===== src/rtl/cpu_pkg.sv =====
// cpu_pkg: shared constants for the decode stage.
//   XLEN         - data/address width
//   OP_*         - opcodes resolved in ID (BEQ, BNE, J)
//   *_HI/*_LO    - instruction field ranges. The ISA documents fields MSB-first
//                  (bit 0 = MSB); here they are mapped onto [31:0] vectors, so
//                  doc field [0:5] is [31:26], [6:10] is [25:21], and so on.
//   slot_state_e - ID slot state (real instruction vs squashed bubble)
//   sext16       - sign-extend a 16-bit immediate to XLEN
package cpu_pkg;

    localparam int XLEN = 32;

    localparam logic [5:0] OP_BEQ = 6'b000100;
    localparam logic [5:0] OP_BNE = 6'b000101;
    localparam logic [5:0] OP_J   = 6'b000010;

    localparam int OP_HI   = 31;
    localparam int OP_LO   = 26;
    localparam int RS_HI   = 25;
    localparam int RS_LO   = 21;
    localparam int RT_HI   = 20;
    localparam int RT_LO   = 16;
    localparam int IMM_HI  = 15;
    localparam int IMM_LO  = 0;
    localparam int JIDX_HI = 25;
    localparam int JIDX_LO = 0;

    typedef enum logic {
        SLOT_SQUASHED = 1'b0,
        SLOT_VALID    = 1'b1
    } slot_state_e;

    function automatic logic [XLEN-1:0] sext16(input logic [15:0] v);
        return {{(XLEN-16){v[15]}}, v};
    endfunction

endpackage


===== src/rtl/id_stage_if.sv =====
// id_stage_if: fetch / register-file / EX-side signals of the decode stage.
//   pc_in, inst_in        - fetch-stage PC and instruction
//   rs_addr, rt_addr      - register-file read addresses (from the ID slot)
//   rs_data, rt_data      - combinational register-file read data
//   br_ctrl, ID_br_pc     - fetch redirect and its target
//   ex_*                  - ID/EX register contents
//   br_taken_cnt          - saturating taken-redirect count
// Modports: slave = the decode stage, master = its environment.
interface id_stage_if;
    import cpu_pkg::*;

    logic [XLEN-1:0] pc_in;
    logic [XLEN-1:0] inst_in;
    logic [4:0]      rs_addr;
    logic [4:0]      rt_addr;
    logic [XLEN-1:0] rs_data;
    logic [XLEN-1:0] rt_data;
    logic            br_ctrl;
    logic [XLEN-1:0] ID_br_pc;
    logic            ex_valid;
    logic [XLEN-1:0] ex_pc;
    logic [XLEN-1:0] ex_inst;
    logic [XLEN-1:0] ex_rs_data;
    logic [XLEN-1:0] ex_rt_data;
    logic [XLEN-1:0] ex_imm;
    logic [15:0]     br_taken_cnt;

    modport slave (
        input  pc_in, inst_in, rs_data, rt_data,
        output rs_addr, rt_addr, br_ctrl, ID_br_pc,
               ex_valid, ex_pc, ex_inst, ex_rs_data, ex_rt_data, ex_imm,
               br_taken_cnt
    );

    modport master (
        output pc_in, inst_in, rs_data, rt_data,
        input  rs_addr, rt_addr, br_ctrl, ID_br_pc,
               ex_valid, ex_pc, ex_inst, ex_rs_data, ex_rt_data, ex_imm,
               br_taken_cnt
    );

endinterface


===== src/rtl/branch_resolve.sv =====
// branch_resolve: combinational BEQ/BNE/J resolution for the instruction in ID.
//   id_pc, id_inst    - IF/ID register contents
//   rs_data, rt_data  - register operands for the compare
//   id_valid          - slot holds a real instruction (squashed slots never take)
//   taken             - redirect fetch
//   target            - redirect address (0 for non-branch opcodes)
module branch_resolve
    import cpu_pkg::*;
(
    input  logic [XLEN-1:0] id_pc,
    input  logic [XLEN-1:0] id_inst,
    input  logic [XLEN-1:0] rs_data,
    input  logic [XLEN-1:0] rt_data,
    input  logic            id_valid,
    output logic            taken,
    output logic [XLEN-1:0] target
);

    logic [5:0]      opcode;
    logic [XLEN-1:0] seq_pc;
    logic [XLEN-1:0] br_tgt;
    logic [XLEN-1:0] j_tgt;
    logic            cond;

    assign opcode = id_inst[OP_HI:OP_LO];
    assign seq_pc = id_pc + 32'd4;
    // Both sums wrap modulo 2^32 by construction.
    assign br_tgt = seq_pc + (sext16(id_inst[IMM_HI:IMM_LO]) << 2);
    // J keeps the top nibble of the sequential PC (region-relative jump).
    assign j_tgt  = {seq_pc[31:28], id_inst[JIDX_HI:JIDX_LO], 2'b00};

    always_comb begin
        cond   = 1'b0;
        target = '0;
        case (opcode)
            OP_BEQ: begin
                cond   = (rs_data == rt_data);
                target = br_tgt;
            end
            OP_BNE: begin
                cond   = (rs_data != rt_data);
                target = br_tgt;
            end
            OP_J: begin
                cond   = 1'b1;
                target = j_tgt;
            end
            default: ;
        endcase
    end

    assign taken = id_valid & cond;

endmodule


===== src/rtl/id_stage.sv =====
// id_stage: instruction-decode stage of the in-order CPU.
//   clk, reset - rising-edge clock, asynchronous active-high reset
//   bus        - id_stage_if.slave (fetch inputs, register-file port,
//                redirect pair, ID/EX register outputs, taken counter)
// Holds the IF/ID and ID/EX registers, resolves BEQ/BNE/J in ID, and squashes
// the one wrong-path instruction fetched behind a taken redirect.
module id_stage
    import cpu_pkg::*;
(
    input  logic       clk,
    input  logic       reset,
    id_stage_if.slave  bus
);

    slot_state_e     slot_q;
    slot_state_e     slot_d;
    logic            id_valid;
    logic [XLEN-1:0] id_pc;
    logic [XLEN-1:0] id_inst;
    logic            taken;
    logic [XLEN-1:0] target;
    logic [15:0]     taken_cnt;

    // ID slot state: the instruction fetched while a redirect is asserted is
    // wrong-path, so the slot it lands in becomes a bubble for one cycle.
    always_ff @(posedge clk or posedge reset) begin
        if (reset) slot_q <= SLOT_SQUASHED;
        else       slot_q <= slot_d;
    end

    always_comb begin
        slot_d = SLOT_VALID;
        if (taken) slot_d = SLOT_SQUASHED;
    end

    assign id_valid = (slot_q == SLOT_VALID);

    // IF/ID register.
    always_ff @(posedge clk or posedge reset) begin
        if (reset) begin
            id_pc   <= '0;
            id_inst <= '0;
        end else begin
            id_pc   <= bus.pc_in;
            id_inst <= bus.inst_in;
        end
    end

    assign bus.rs_addr = id_inst[RS_HI:RS_LO];
    assign bus.rt_addr = id_inst[RT_HI:RT_LO];

    branch_resolve u_br (
        .id_pc    (id_pc),
        .id_inst  (id_inst),
        .rs_data  (bus.rs_data),
        .rt_data  (bus.rt_data),
        .id_valid (id_valid),
        .taken    (taken),
        .target   (target)
    );

    // Reset clears id_valid asynchronously, so a pending redirect drops at once.
    assign bus.br_ctrl  = taken;
    assign bus.ID_br_pc = taken ? target : '0;

    // ID/EX register; branches flow on to EX as ordinary instructions.
    always_ff @(posedge clk or posedge reset) begin
        if (reset) begin
            bus.ex_valid   <= 1'b0;
            bus.ex_pc      <= '0;
            bus.ex_inst    <= '0;
            bus.ex_rs_data <= '0;
            bus.ex_rt_data <= '0;
            bus.ex_imm     <= '0;
        end else begin
            bus.ex_valid   <= id_valid;
            bus.ex_pc      <= id_pc;
            bus.ex_inst    <= id_inst;
            bus.ex_rs_data <= bus.rs_data;
            bus.ex_rt_data <= bus.rt_data;
            bus.ex_imm     <= sext16(id_inst[IMM_HI:IMM_LO]);
        end
    end

    // Saturating taken-redirect counter.
    always_ff @(posedge clk or posedge reset) begin
        if (reset)                            taken_cnt <= '0;
        else if (taken && taken_cnt != 16'hFFFF) taken_cnt <= taken_cnt + 16'd1;
    end

    assign bus.br_taken_cnt = taken_cnt;

endmodule

===== src/flat_wrapper.sv =====
// flat-port wrapper written by rule: the top's interface ports become plain ports
module id_stage_flat import cpu_pkg::*;
  (clk, reset, bus_pc_in, bus_inst_in, bus_rs_data, bus_rt_data, bus_rs_addr, bus_rt_addr, bus_br_ctrl, bus_ID_br_pc, bus_ex_valid, bus_ex_pc, bus_ex_inst, bus_ex_rs_data, bus_ex_rt_data, bus_ex_imm, bus_br_taken_cnt);
  id_stage_if bus_i ();
  input  logic clk;
  input  logic reset;
  input wire logic [$bits(bus_i.pc_in)-1:0] bus_pc_in;
  input wire logic [$bits(bus_i.inst_in)-1:0] bus_inst_in;
  input wire logic [$bits(bus_i.rs_data)-1:0] bus_rs_data;
  input wire logic [$bits(bus_i.rt_data)-1:0] bus_rt_data;
  output wire logic [$bits(bus_i.rs_addr)-1:0] bus_rs_addr;
  output wire logic [$bits(bus_i.rt_addr)-1:0] bus_rt_addr;
  output wire logic [$bits(bus_i.br_ctrl)-1:0] bus_br_ctrl;
  output wire logic [$bits(bus_i.ID_br_pc)-1:0] bus_ID_br_pc;
  output wire logic [$bits(bus_i.ex_valid)-1:0] bus_ex_valid;
  output wire logic [$bits(bus_i.ex_pc)-1:0] bus_ex_pc;
  output wire logic [$bits(bus_i.ex_inst)-1:0] bus_ex_inst;
  output wire logic [$bits(bus_i.ex_rs_data)-1:0] bus_ex_rs_data;
  output wire logic [$bits(bus_i.ex_rt_data)-1:0] bus_ex_rt_data;
  output wire logic [$bits(bus_i.ex_imm)-1:0] bus_ex_imm;
  output wire logic [$bits(bus_i.br_taken_cnt)-1:0] bus_br_taken_cnt;
  assign bus_i.pc_in = bus_pc_in;
  assign bus_i.inst_in = bus_inst_in;
  assign bus_i.rs_data = bus_rs_data;
  assign bus_i.rt_data = bus_rt_data;
  assign bus_rs_addr = bus_i.rs_addr;
  assign bus_rt_addr = bus_i.rt_addr;
  assign bus_br_ctrl = bus_i.br_ctrl;
  assign bus_ID_br_pc = bus_i.ID_br_pc;
  assign bus_ex_valid = bus_i.ex_valid;
  assign bus_ex_pc = bus_i.ex_pc;
  assign bus_ex_inst = bus_i.ex_inst;
  assign bus_ex_rs_data = bus_i.ex_rs_data;
  assign bus_ex_rt_data = bus_i.ex_rt_data;
  assign bus_ex_imm = bus_i.ex_imm;
  assign bus_br_taken_cnt = bus_i.br_taken_cnt;
  id_stage u_core (.clk(clk), .reset(reset), .bus(bus_i));
endmodule

===== config.mk =====
export PLATFORM = ihp-sg13g2
export DESIGN_NAME = id_stage_flat
export DESIGN_NICKNAME = d
export VERILOG_FILES = /design/src/rtl/cpu_pkg.sv /design/src/rtl/id_stage_if.sv /design/src/rtl/branch_resolve.sv /design/src/rtl/id_stage.sv /design/src/flat_wrapper.sv
export SDC_FILE = /design/constraint.sdc
export NUM_CORES = 1
export LEC_CHECK = 0
export BUFFER_PORTS_ARGS = -buffer_cell sg13g2_buf_1
export CORE_MARGIN = 22
export CORE_UTILIZATION = 53
export CTS_BUF_LIST = sg13g2_buf_4 sg13g2_buf_8
export CTS_CLUSTER_DIAMETER = 40
export DETAILED_ROUTE_END_ITERATION = 10
export PLACE_DENSITY = 0.83
export SYNTH_ARGS = -nofsm -noshare
export SYNTH_HDL_FRONTEND = slang
export SYNTH_SLANG_ARGS = --single-unit

===== constraint.sdc =====
create_clock -name clk -period 6.3 [get_ports clk]
set_input_delay 0.945 -clock clk [delete_from_list [all_inputs] [get_ports clk]]
set_output_delay 0.945 -clock clk [all_outputs]
set_load 0.005 [all_outputs]

== After elaboration in Yosys (flattened, before gate mapping) ==
Cells that the tools add are included.
Word-level totals
  register bits: 226
  input port bits: 130
  logic and storage cells: 26
Operators by class
  add/subtract/negate cells: 3
  eq/ne operators: 6
  multiplexer cells: 4
  bitwise logic cells: 1
  reduce and logical (&&, ||, !) cells: 2
Operators by type and width (number)
  32-bit case mux with 2 select lines: 1
  32-bit by 3-bit adder with 32-bit output, second input constant: 1
  32-bit adder: 1
  32-bit == test: 1
  32-bit two-way mux: 1
  32-bit != test: 1
  16-bit by 1-bit adder with 16-bit output, second input constant: 1
  16-bit != test, second input constant: 1
  6-bit by 3-bit == test with 1-bit output, second input constant: 2
  6-bit by 2-bit == test with 1-bit output, second input constant: 1
  1-bit case mux with 3 select lines: 1
  2-bit OR reduction: 1
  1-bit AND: 1
  1-bit logical AND: 1
  1-bit two-way mux: 1

== Longest topological paths before layout ==
Gate-level depths: netlist of the first run.
  depth in word-level cells: 4
  gate-level depth with buffers: 16
  gate-level depth less buffers: 11

== Modules after synthesis ==
Synthesis of the first run repeated with hierarchy kept, for this count alone.
Unflattened totals
  cell total of the unflattened synthesis: 1050
  area total of the unflattened synthesis: 18948.9 sq um
By module, submodules not included
  id_stage: times used 1, cells each 348, area an instance 11565.0 sq um, sequential area each 10287.6 sq um
  branch_resolve: times used 1, cells each 702, area an instance 7383.9 sq um, sequential area each 0.0 sq um

== Worst setup path after synthesis of the first run ==
No wires, ideal clock.
  path kind: input-to-output
  start: in bus_rs_data[5]
  end: out bus_ID_br_pc[19]
  arrival: 2.221 ns
  slack: 3.134 ns
  stages on the path: 12
  cell sequence: xor2_1 > nor4_1 > nand4_1 > nor2_1 > xnor2_1 > o21ai_1 > nand2_1 > buf_1 > nor2_2 > and4_1 > a22oi_1 > nand3b_1
Between the ends
  longest elaborated chain between the ends: 4
  elaborated cells between the ends (all ways): 5
RTL lines
  from (decl): line flat_wrapper.sv:9  | input wire logic [$bits(bus_i.rs_data)-1:0] bus_rs_data;
  32-bit != test / 32-bit == test (equally long branches): line branch_resolve.sv:41, branch_resolve.sv:37
  1-bit case mux with 3 select lines (*): line branch_resolve.sv:35  | case (opcode)
  1-bit AND (*): line branch_resolve.sv:52  | assign taken = id_valid & cond;
  32-bit two-way mux (*): line id_stage.sv:64  | assign bus.ID_br_pc = taken ? target : '0;
  to (decl): line flat_wrapper.sv:14  | output wire logic [$bits(bus_i.ID_br_pc)-1:0] bus_ID_br_pc;
Mark *: on every way between the ends. The rest lies on a longest branch, timed or not.

== Worst setup path after layout of the first run ==
  start: reg u_core.id_pc[5]
  end: out bus_ID_br_pc[20]
Between the ends
  longest elaborated chain between the ends: 4
RTL lines
  from (decl): line id_stage.sv:18  | logic [XLEN-1:0] id_pc;
  from (signal assigned): line id_stage.sv:44  | id_pc <= bus.pc_in;
  32-bit by 3-bit adder with 32-bit output: line branch_resolve.sv:26  | assign seq_pc = id_pc + 32'd4;
  32-bit adder: line branch_resolve.sv:28  | assign br_tgt = seq_pc + (sext16(id_inst[IMM_HI:IMM_LO]) << 2);
  32-bit case mux with 2 select lines: line branch_resolve.sv:35
  32-bit two-way mux: line id_stage.sv:64
Every way passes these cells.

==> metrics.md, run 1 <==
| Metric | Value |
|---|---|
| Status | `finished, final reports clean` |
| Clock skew | `around 0.009 ns` |
| Switching share of power | `between 10% and 20%` |
| First-pass GRT wire length | `roughly 65000 um` |
| CTS root buffer | `buf_8` |
| Area Overhead vs Synth | `16.5%` |
| Critical Path AT | `3.27 ns` |
| Hold Path Class | `flip-flop to flip-flop` |
| Sequential-to-total area share from yosys stat | `a little under three fifths` |
| Commonest non-fill, non-tap cell in the layout | `buf_1` |
| Initial Utilization | `approximately 54%` |
| Crit Path Max Fanout | `8` |
| Worst Hold Path Cells | `0` |
| Gpl congestion | `0.655` |
| Resized cells post-CTS | `0` |
| Grt ovf | `0` |
| Pwr per Cell Area | `about 140 nW/um^2` |
| Max-fanout violation count | `0` |
| # Post-CTS Setup Buffers | `0` |
| Post-route DRC | `0` |
| Post-Synthesis Net Count | `~1100` |
| FF-to-FF path depth | `7` |
| Peak-usage layer in the global routing report | `Metal2` |
| Netlist cell types | `39` |
| Hold-fix buffers, CTS | `0` |
| Syn Std Cell Area | `approximately 19000 sq um` |
| Fill count | `approximately 1700` |
| WL Metal3 | `about 21000 um` |
| Leak | `just over 900 nW` |
| Maximum clock insertion buffer count | `3` |
| Wire length on Metal2 | `between 20000 and 25000 um` |
| Worst-Skew Late Latency | `~0.27 ns` |
| Metal3 Track Usage GR | `18.1%` |
| H-tree depth | `3` |
| Setup TNS | `0 ns` |
| Share of cells above drive strength 1 | `~5.4%` |
| DR vias/cell | `6.10` |
| Drt first pass iters | `7` |
| FF/Latch Area | `roughly 10000 sq um` |
| WL/cell | `~31 um` |
| Metal2 Use GR | `about a quarter` |
| Fin cells | `roughly 1400` |
| Sw power | `0.000509 W` |
| Largest net degree at the start of global routing | `9` |
| Via count | `8436` |
| Vias in the first global route | `~8600` |
| Clock group share of total power | `about 30%` |
| Gr usage total | `between 10% and 20%` |
| Fin. max-slew vios | `0` |
| Sequential share of power | `62.7%` |
| Unrepaired setup endpoints after global routing | `no` |
| Final hold viol count | `0` |
| Sink Count | `210` |
| Max-Cap Viols | `0` |
| Worst-margin pin slew | `between 0.5 and 0.6 ns` |
| Post-synth top area cell | `dfrbpq_1` |
| Area of the multi-input gates | `between 6000 and 7000 sq um` |
| Ports | `350` |
| Combinational Power Share | `~7.4%` |
| Ys flop type | `dfrbpq_1` |
| Final Cycle Share | `approximately 67%` |
| DIE HEIGHT | `around 230 um` |
| Place WS | `approximately 2.2 ns` |
| Most frequent cells in the layout | `440 x buf_1, 210 x dfrbpq_1, 75 x nor2_1, 62 x nand2_1, 61 x o21ai_1` |
| Internal power | `approximately 0.0025 W` |
| Antenna violations before repair | `0` |
| Yosys reg bits | `210` |
| Gate Count Post-Synth | `about 1000` |
| Maximum vdd drop | `about 0.0035 V` |
| Core ar. | `roughly 35000 sq um` |
| CTS tree | `built` |
| Top cells by area, synth | `dfrbpq_1 55%, xnor2_1 4.0%, xor2_1 3.4%` |
| Critical Path RT | `around 5.4 ns` |
| Final nets | `1500` |
| Post-synthesis area per instance | `~18 sq um` |
| Antenna Nets Post-Route | `0` |
| Max-slew headroom | `about 80%` |
| Final Setup Violations | `0` |
| Die Wd | `between 200 and 250 um` |
| ANT cells | `0` |
| Row cnt | `49` |
| CTS Buf Count | `41` |
| Final setup margin | `about 2.1 ns` |
| Grt Metal4 use | `less than 1%` |
| Metal4 WL | `around 1300 um` |
| Achievable frequency | `roughly 240 MHz` |
| WS Path Type | `flip-flop to primary output` |
| Dpl cells | `1327` |
| Number of I/O port buffers | `349` |
| DR iter-0 viols | `477` |
| Die area | `53500 sq um` |
| Total power | `roughly 0.0030 W` |
| Startpoint type of the worst setup path | `flip-flop` |
| Clk pin slew, worst setup/hold paths | `0.03 ns` |
| Tap cells | `0` |
| Dpl hpwl | `between 30000 and 40000 um` |
| Yosys warnings | `1` |
| Tmin final | `between 4 and 5 ns` |
| Top cell type's share of synthesized area | `55.4%` |
| Drt total wl | `43000 um` |
| Critical path capture point type | `primary output` |
## kinds of logic (layout without fill, tap and decap cells)
logic type | Yosys count | after routing | share of synthesized area (%)
and+or+nand+nor | 370 | 370 | 18.8
buffers and inverters | 153 | 526 | 7.78
xor gates and xnor gates | 95 | 95 | 7.42
DFF | 210 | 210 | 55.4
AOI/OAI and AO/OA | 169 | 169 | 9.50
muxes | 12 | 12 | 1.18
## Yosys cell counts, types with 17 or more instances
cell type and count:
nor3_1 31, dfrbpq_1 210, inv_1 31, nor2_1 75, a21oi_1 42, and2_1 31
buf_1 80, nand3_1 46, nand2_1 62, a22oi_1 26, a221oi_1 17, xor2_1 44
nand4_1 20, a21o_1 18, xnor2_1 51, nor4_1 19, o21ai_1 61
## power groups by stage
| stage | Clock, W | Sequential, W | Combinational (W) |
|---|---|---|---|
| floorplan | 0 | 0.00189 | 0.000142 |
| finish | 0.000887 | 0.00186 | 0.000219 |
| global route | 0.000947 | 0.00187 | 0.000242 |
| detailed placement | 0 | 0.00187 | 0.000218 |
| global placement | 0 | 0.00187 | 0.000212 |
| CTS | 0.000895 | 0.00186 | 0.000219 |
## state kept, by name, indices dropped and copies added (netlist names), 15 cells and up
signal / flops
u_core.bus.ex_inst: 17
u_core.bus.ex_rt_data: 32
u_core.id_pc: 32
u_core.id_inst: 32
u_core.bus.br_taken_cnt: 16
u_core.bus.ex_imm: 15
u_core.bus.ex_pc: 32
u_core.bus.ex_rs_data: 32
## critical path, stage by stage, from the launching register on
cell      delay (ns)
dfrbpq_1        0.24
nand4_1         0.49
nor4_2          0.51
buf_1           0.25
and3_1          0.15
o21ai_1         0.09
a221oi_1        0.15
inv_1           0.09
o21ai_1         0.34
and2_1          0.22
o21ai_1         0.13
or4_1           0.18
nand3_1         0.04
buf_1           0.12
## per-layer routing
layer   vias to the layer above  part of all wire (%)
Metal1                     4338                     -
Metal2                     3864                    48
Metal3                      234                    49
Metal4                        0                   3.1
Metal5                        -                     0
## stage by stage
| stage | hold WS, ns | util, % | area [sq um] |
|---|---|---|---|
| floorplan | 0.191 | - | 18600 |
| finish | 0.207 | 62.6 | 21700 |
| CTS | 0.209 | 62.6 | 21700 |
| global route | 0.213 | 62.6 | 21700 |
| detailed placement | 0.199 | 59.3 | 20500 |
| global placement | 0.194 | 59.3 | 20500 |
## path summary, 6_finish.rpt
kind / start / endpoint / slack, ns
min in group asynchronous: reset / u_core.bus.br_taken_cnt[4]$_DFFE_PP0P_ / 1.01
max: u_core.id_pc[5]$_DFF_PP0_ / bus_ID_br_pc[20] / 2.09
max in group asynchronous: reset / u_core.bus.ex_pc[10]$_DFF_PP0_ / 3.87
max reg2reg: u_core.id_inst[30]$_DFF_PP0_ / u_core.bus.br_taken_cnt[13]$_DFFE_PP0P_ / 4.25
min reg2reg: u_core.id_pc[1]$_DFF_PP0_ / u_core.bus.ex_pc[1]$_DFF_PP0_ / 0.21
min: u_core.id_pc[1]$_DFF_PP0_ / u_core.bus.ex_pc[1]$_DFF_PP0_ / 0.21
## area by class of cell
cell class	count	area share [%]
clock buffer	45	4.90
clock inverter	10	0.419
inverter	31	0.779
multi-input combinational	646	31.6
sequential	210	47.5
timing repair buffer	440	14.7
Power figures use the tool's default switching activity.
==> run 2: changes to the inputs <==
==> constraint.sdc (replaced) <==
create_clock -name clk -period 3.9 [get_ports clk]
set_input_delay 0.585 -clock clk [delete_from_list [all_inputs] [get_ports clk]]
set_output_delay 0.585 -clock clk [all_outputs]
set_load 0.005 [all_outputs]
==> run 2 against run 1 <==
Against the previous run: via count rose by 1.0%; sequential cell count stayed put; combinational power increased by 62%; final cell count grew 0.22%; critical path depth is the same.
==> metrics.md, run 2 (same netlist as run 1, synthesis figures left out) <==
| Metric | Value |
|---|---|
| Tap cells | `0` |
| DR iter-0 viols | `between 500 and 600` |
| Post-route DRC | `0` |
| Status | `finished, final reports clean` |
| Maximum vdd drop | `0.00397 V` |
| Fin. max-slew vios | `0` |
| Largest net degree at the start of global routing | `9` |
| Vias in the first global route | `between 8000 and 9000` |
| ANT cells | `0` |
| Final Cycle Share | `around nine tenths` |
| Leak | `~930 nW` |
| Area Overhead vs Synth | `16.7%` |
| Via count | `roughly 8500` |
| Clock skew | `roughly 0.011 ns` |
| Share of cells above drive strength 1 | `5.70%` |
| # Post-CTS Setup Buffers | `0` |
| Sequential share of power | `a little over three fifths` |
| Achievable frequency | `~280 MHz` |
| Fin cells | `1385` |
| Maximum clock insertion buffer count | `3` |
| Gpl congestion | `between 0.6 and 0.7` |
| Unrepaired setup endpoints after global routing | `no` |
| Startpoint type of the worst setup path | `flip-flop` |
| Ports | `350` |
| Combinational Power Share | `approximately 7.4%` |
| Crit Path Max Fanout | `8` |
| FF/Latch Area | `10300 sq um` |
| Clock group share of total power | `between 30% and 40%` |
| Tmin final | `3.55 ns` |
| Drt first pass iters | `5` |
| DR vias/cell | `a little over 6` |
| Max-slew headroom | `~77%` |
| Final hold viol count | `0` |
| Switching share of power | `between 10% and 20%` |
| Worst-Skew Late Latency | `~0.27 ns` |
| WS Path Type | `flip-flop to primary output` |
| Gr usage total | `between 10% and 20%` |
| Commonest non-fill, non-tap cell in the layout | `buf_1` |
| Number of I/O port buffers | `349` |
| Most frequent cells in the layout | `442 x buf_1, 210 x dfrbpq_1, 75 x nor2_1, 62 x nand2_1, 61 x o21ai_1` |
| Core ar. | `about 35000 sq um` |
| Max-Cap Viols | `0` |
| Die Wd | `231 um` |
| Area of the multi-input gates | `roughly 7000 sq um` |
| Worst-margin pin slew | `~0.57 ns` |
| Final Setup Violations | `0` |
| Sink Count | `210` |
| WL/cell | `31.9 um` |
| First-pass GRT wire length | `about 66000 um` |
| Dpl cells | `1329` |
| Fin Hold WS | `0.210 ns` |
| Dpl hpwl | `36500 um` |
| Internal power | `0.00397 W` |
| DIE HEIGHT | `231 um` |
| Row cnt | `49` |
| CTS root buffer | `buf_8` |
| Critical Path RT | `roughly 3.3 ns` |
| Antenna Nets Post-Route | `0` |
| Fill count | `1744` |
| Grt ovf | `0` |
| Sw power | `between 0.0008 and 0.0009 W` |
| CTS Buf Count | `41` |
| Die area | `53500 sq um` |
| Resized cells post-CTS | `0` |
| Final nets | `1502` |
| Setup TNS | `0 ns` |
| Critical Path AT | `a little under 3 ns` |
| CTS tree | `built` |
| Clk pin slew, worst setup/hold paths | `0.03 ns` |
| Hold Path Class | `flip-flop to flip-flop` |
| Antenna violations before repair | `0` |
| Hold-fix buffers, CTS | `0` |
| Critical path capture point type | `primary output` |
| Drt total wl | `about 44000 um` |
| H-tree depth | `3` |
| Max-fanout violation count | `0` |
| Initial Utilization | `around 54%` |
| Pwr per Cell Area | `~220 nW/um^2` |
-- run 2: layout make-up --
class	count	share of cell area, %
sequential	210	47.4
multi-input combinational	646	31.6
clock buffer	45	4.89
clock inverter	11	0.502
timing repair buffer	442	14.8
inverter	31	0.786
-- run 2: worst paths after layout --
check	from	end	slack, ns	depth (start not counted)
min in group asynchronous	reset	u_core.bus.ex_rt_data[29]$_DFF_PP0_	0.80	3
max in group asynchronous	reset	u_core.bus.ex_pc[10]$_DFF_PP0_	2.36	6
worst max-delay path	u_core.id_pc[4]$_DFF_PP0_	bus_ID_br_pc[29]	0.35	13
worst max register to register	u_core.id_inst[30]$_DFF_PP0_	u_core.bus.br_taken_cnt[13]$_DFFE_PP0P_	1.74	7
worst min-delay path	u_core.id_inst[31]$_DFF_PP0_	u_core.bus.ex_inst[31]$_DFF_PP0_	0.21	0
worst min register to register	u_core.id_inst[31]$_DFF_PP0_	u_core.bus.ex_inst[31]$_DFF_PP0_	0.21	0
-- run 2: routing by layer --
layer | track usage [%] | wire length [um] | part of all wire [%]
Metal2 | 25.8 | 21600 | 49
Metal3 | 17.8 | 21100 | 48
Metal4 | 0.261 | 1440 | 3.3
Metal5 | 0 | 20 | 0.045
-- run 2: power by group through the flow --
stage                     clock network (W)  registers [W]  logic [W]
after floorplan                           0        0.00302   0.000229
after global placement                    0        0.00302   0.000342
after detailed placement                  0        0.00303   0.000353
after CTS                           0.00147        0.00301   0.000355
after global routing                0.00155        0.00301   0.000392
final                               0.00146        0.00301   0.000355
-- run 2: critical path, stage by stage (launching register included) --
cell      delay (ns)
dfrbpq_1        0.27
nand4_1         0.43
nor4_2          0.42
buf_1           0.26
and2_1          0.19
nor3_2          0.07
a22oi_1         0.11
nor4_2          0.08
a21oi_1         0.14
a21oi_2         0.14
nor3_2          0.16
mux2_1          0.20
a221oi_1        0.10
buf_1           0.14
-- run 2: metrics by stage --
stage / power (W) / area [sq um] / utilization (%) / setup slack [ns]
detailed placement: 0.00338 / 20500 / 59.3 / 0.623
global route: 0.00496 / 21700 / 62.7 / 0.151
global placement: 0.00337 / 20500 / 59.3 / 0.739
floorplan: 0.00325 / 18600 / - / 1.30
CTS: 0.00483 / 21700 / 62.7 / 0.385
finish: 0.00482 / 21700 / 62.7 / 0.351
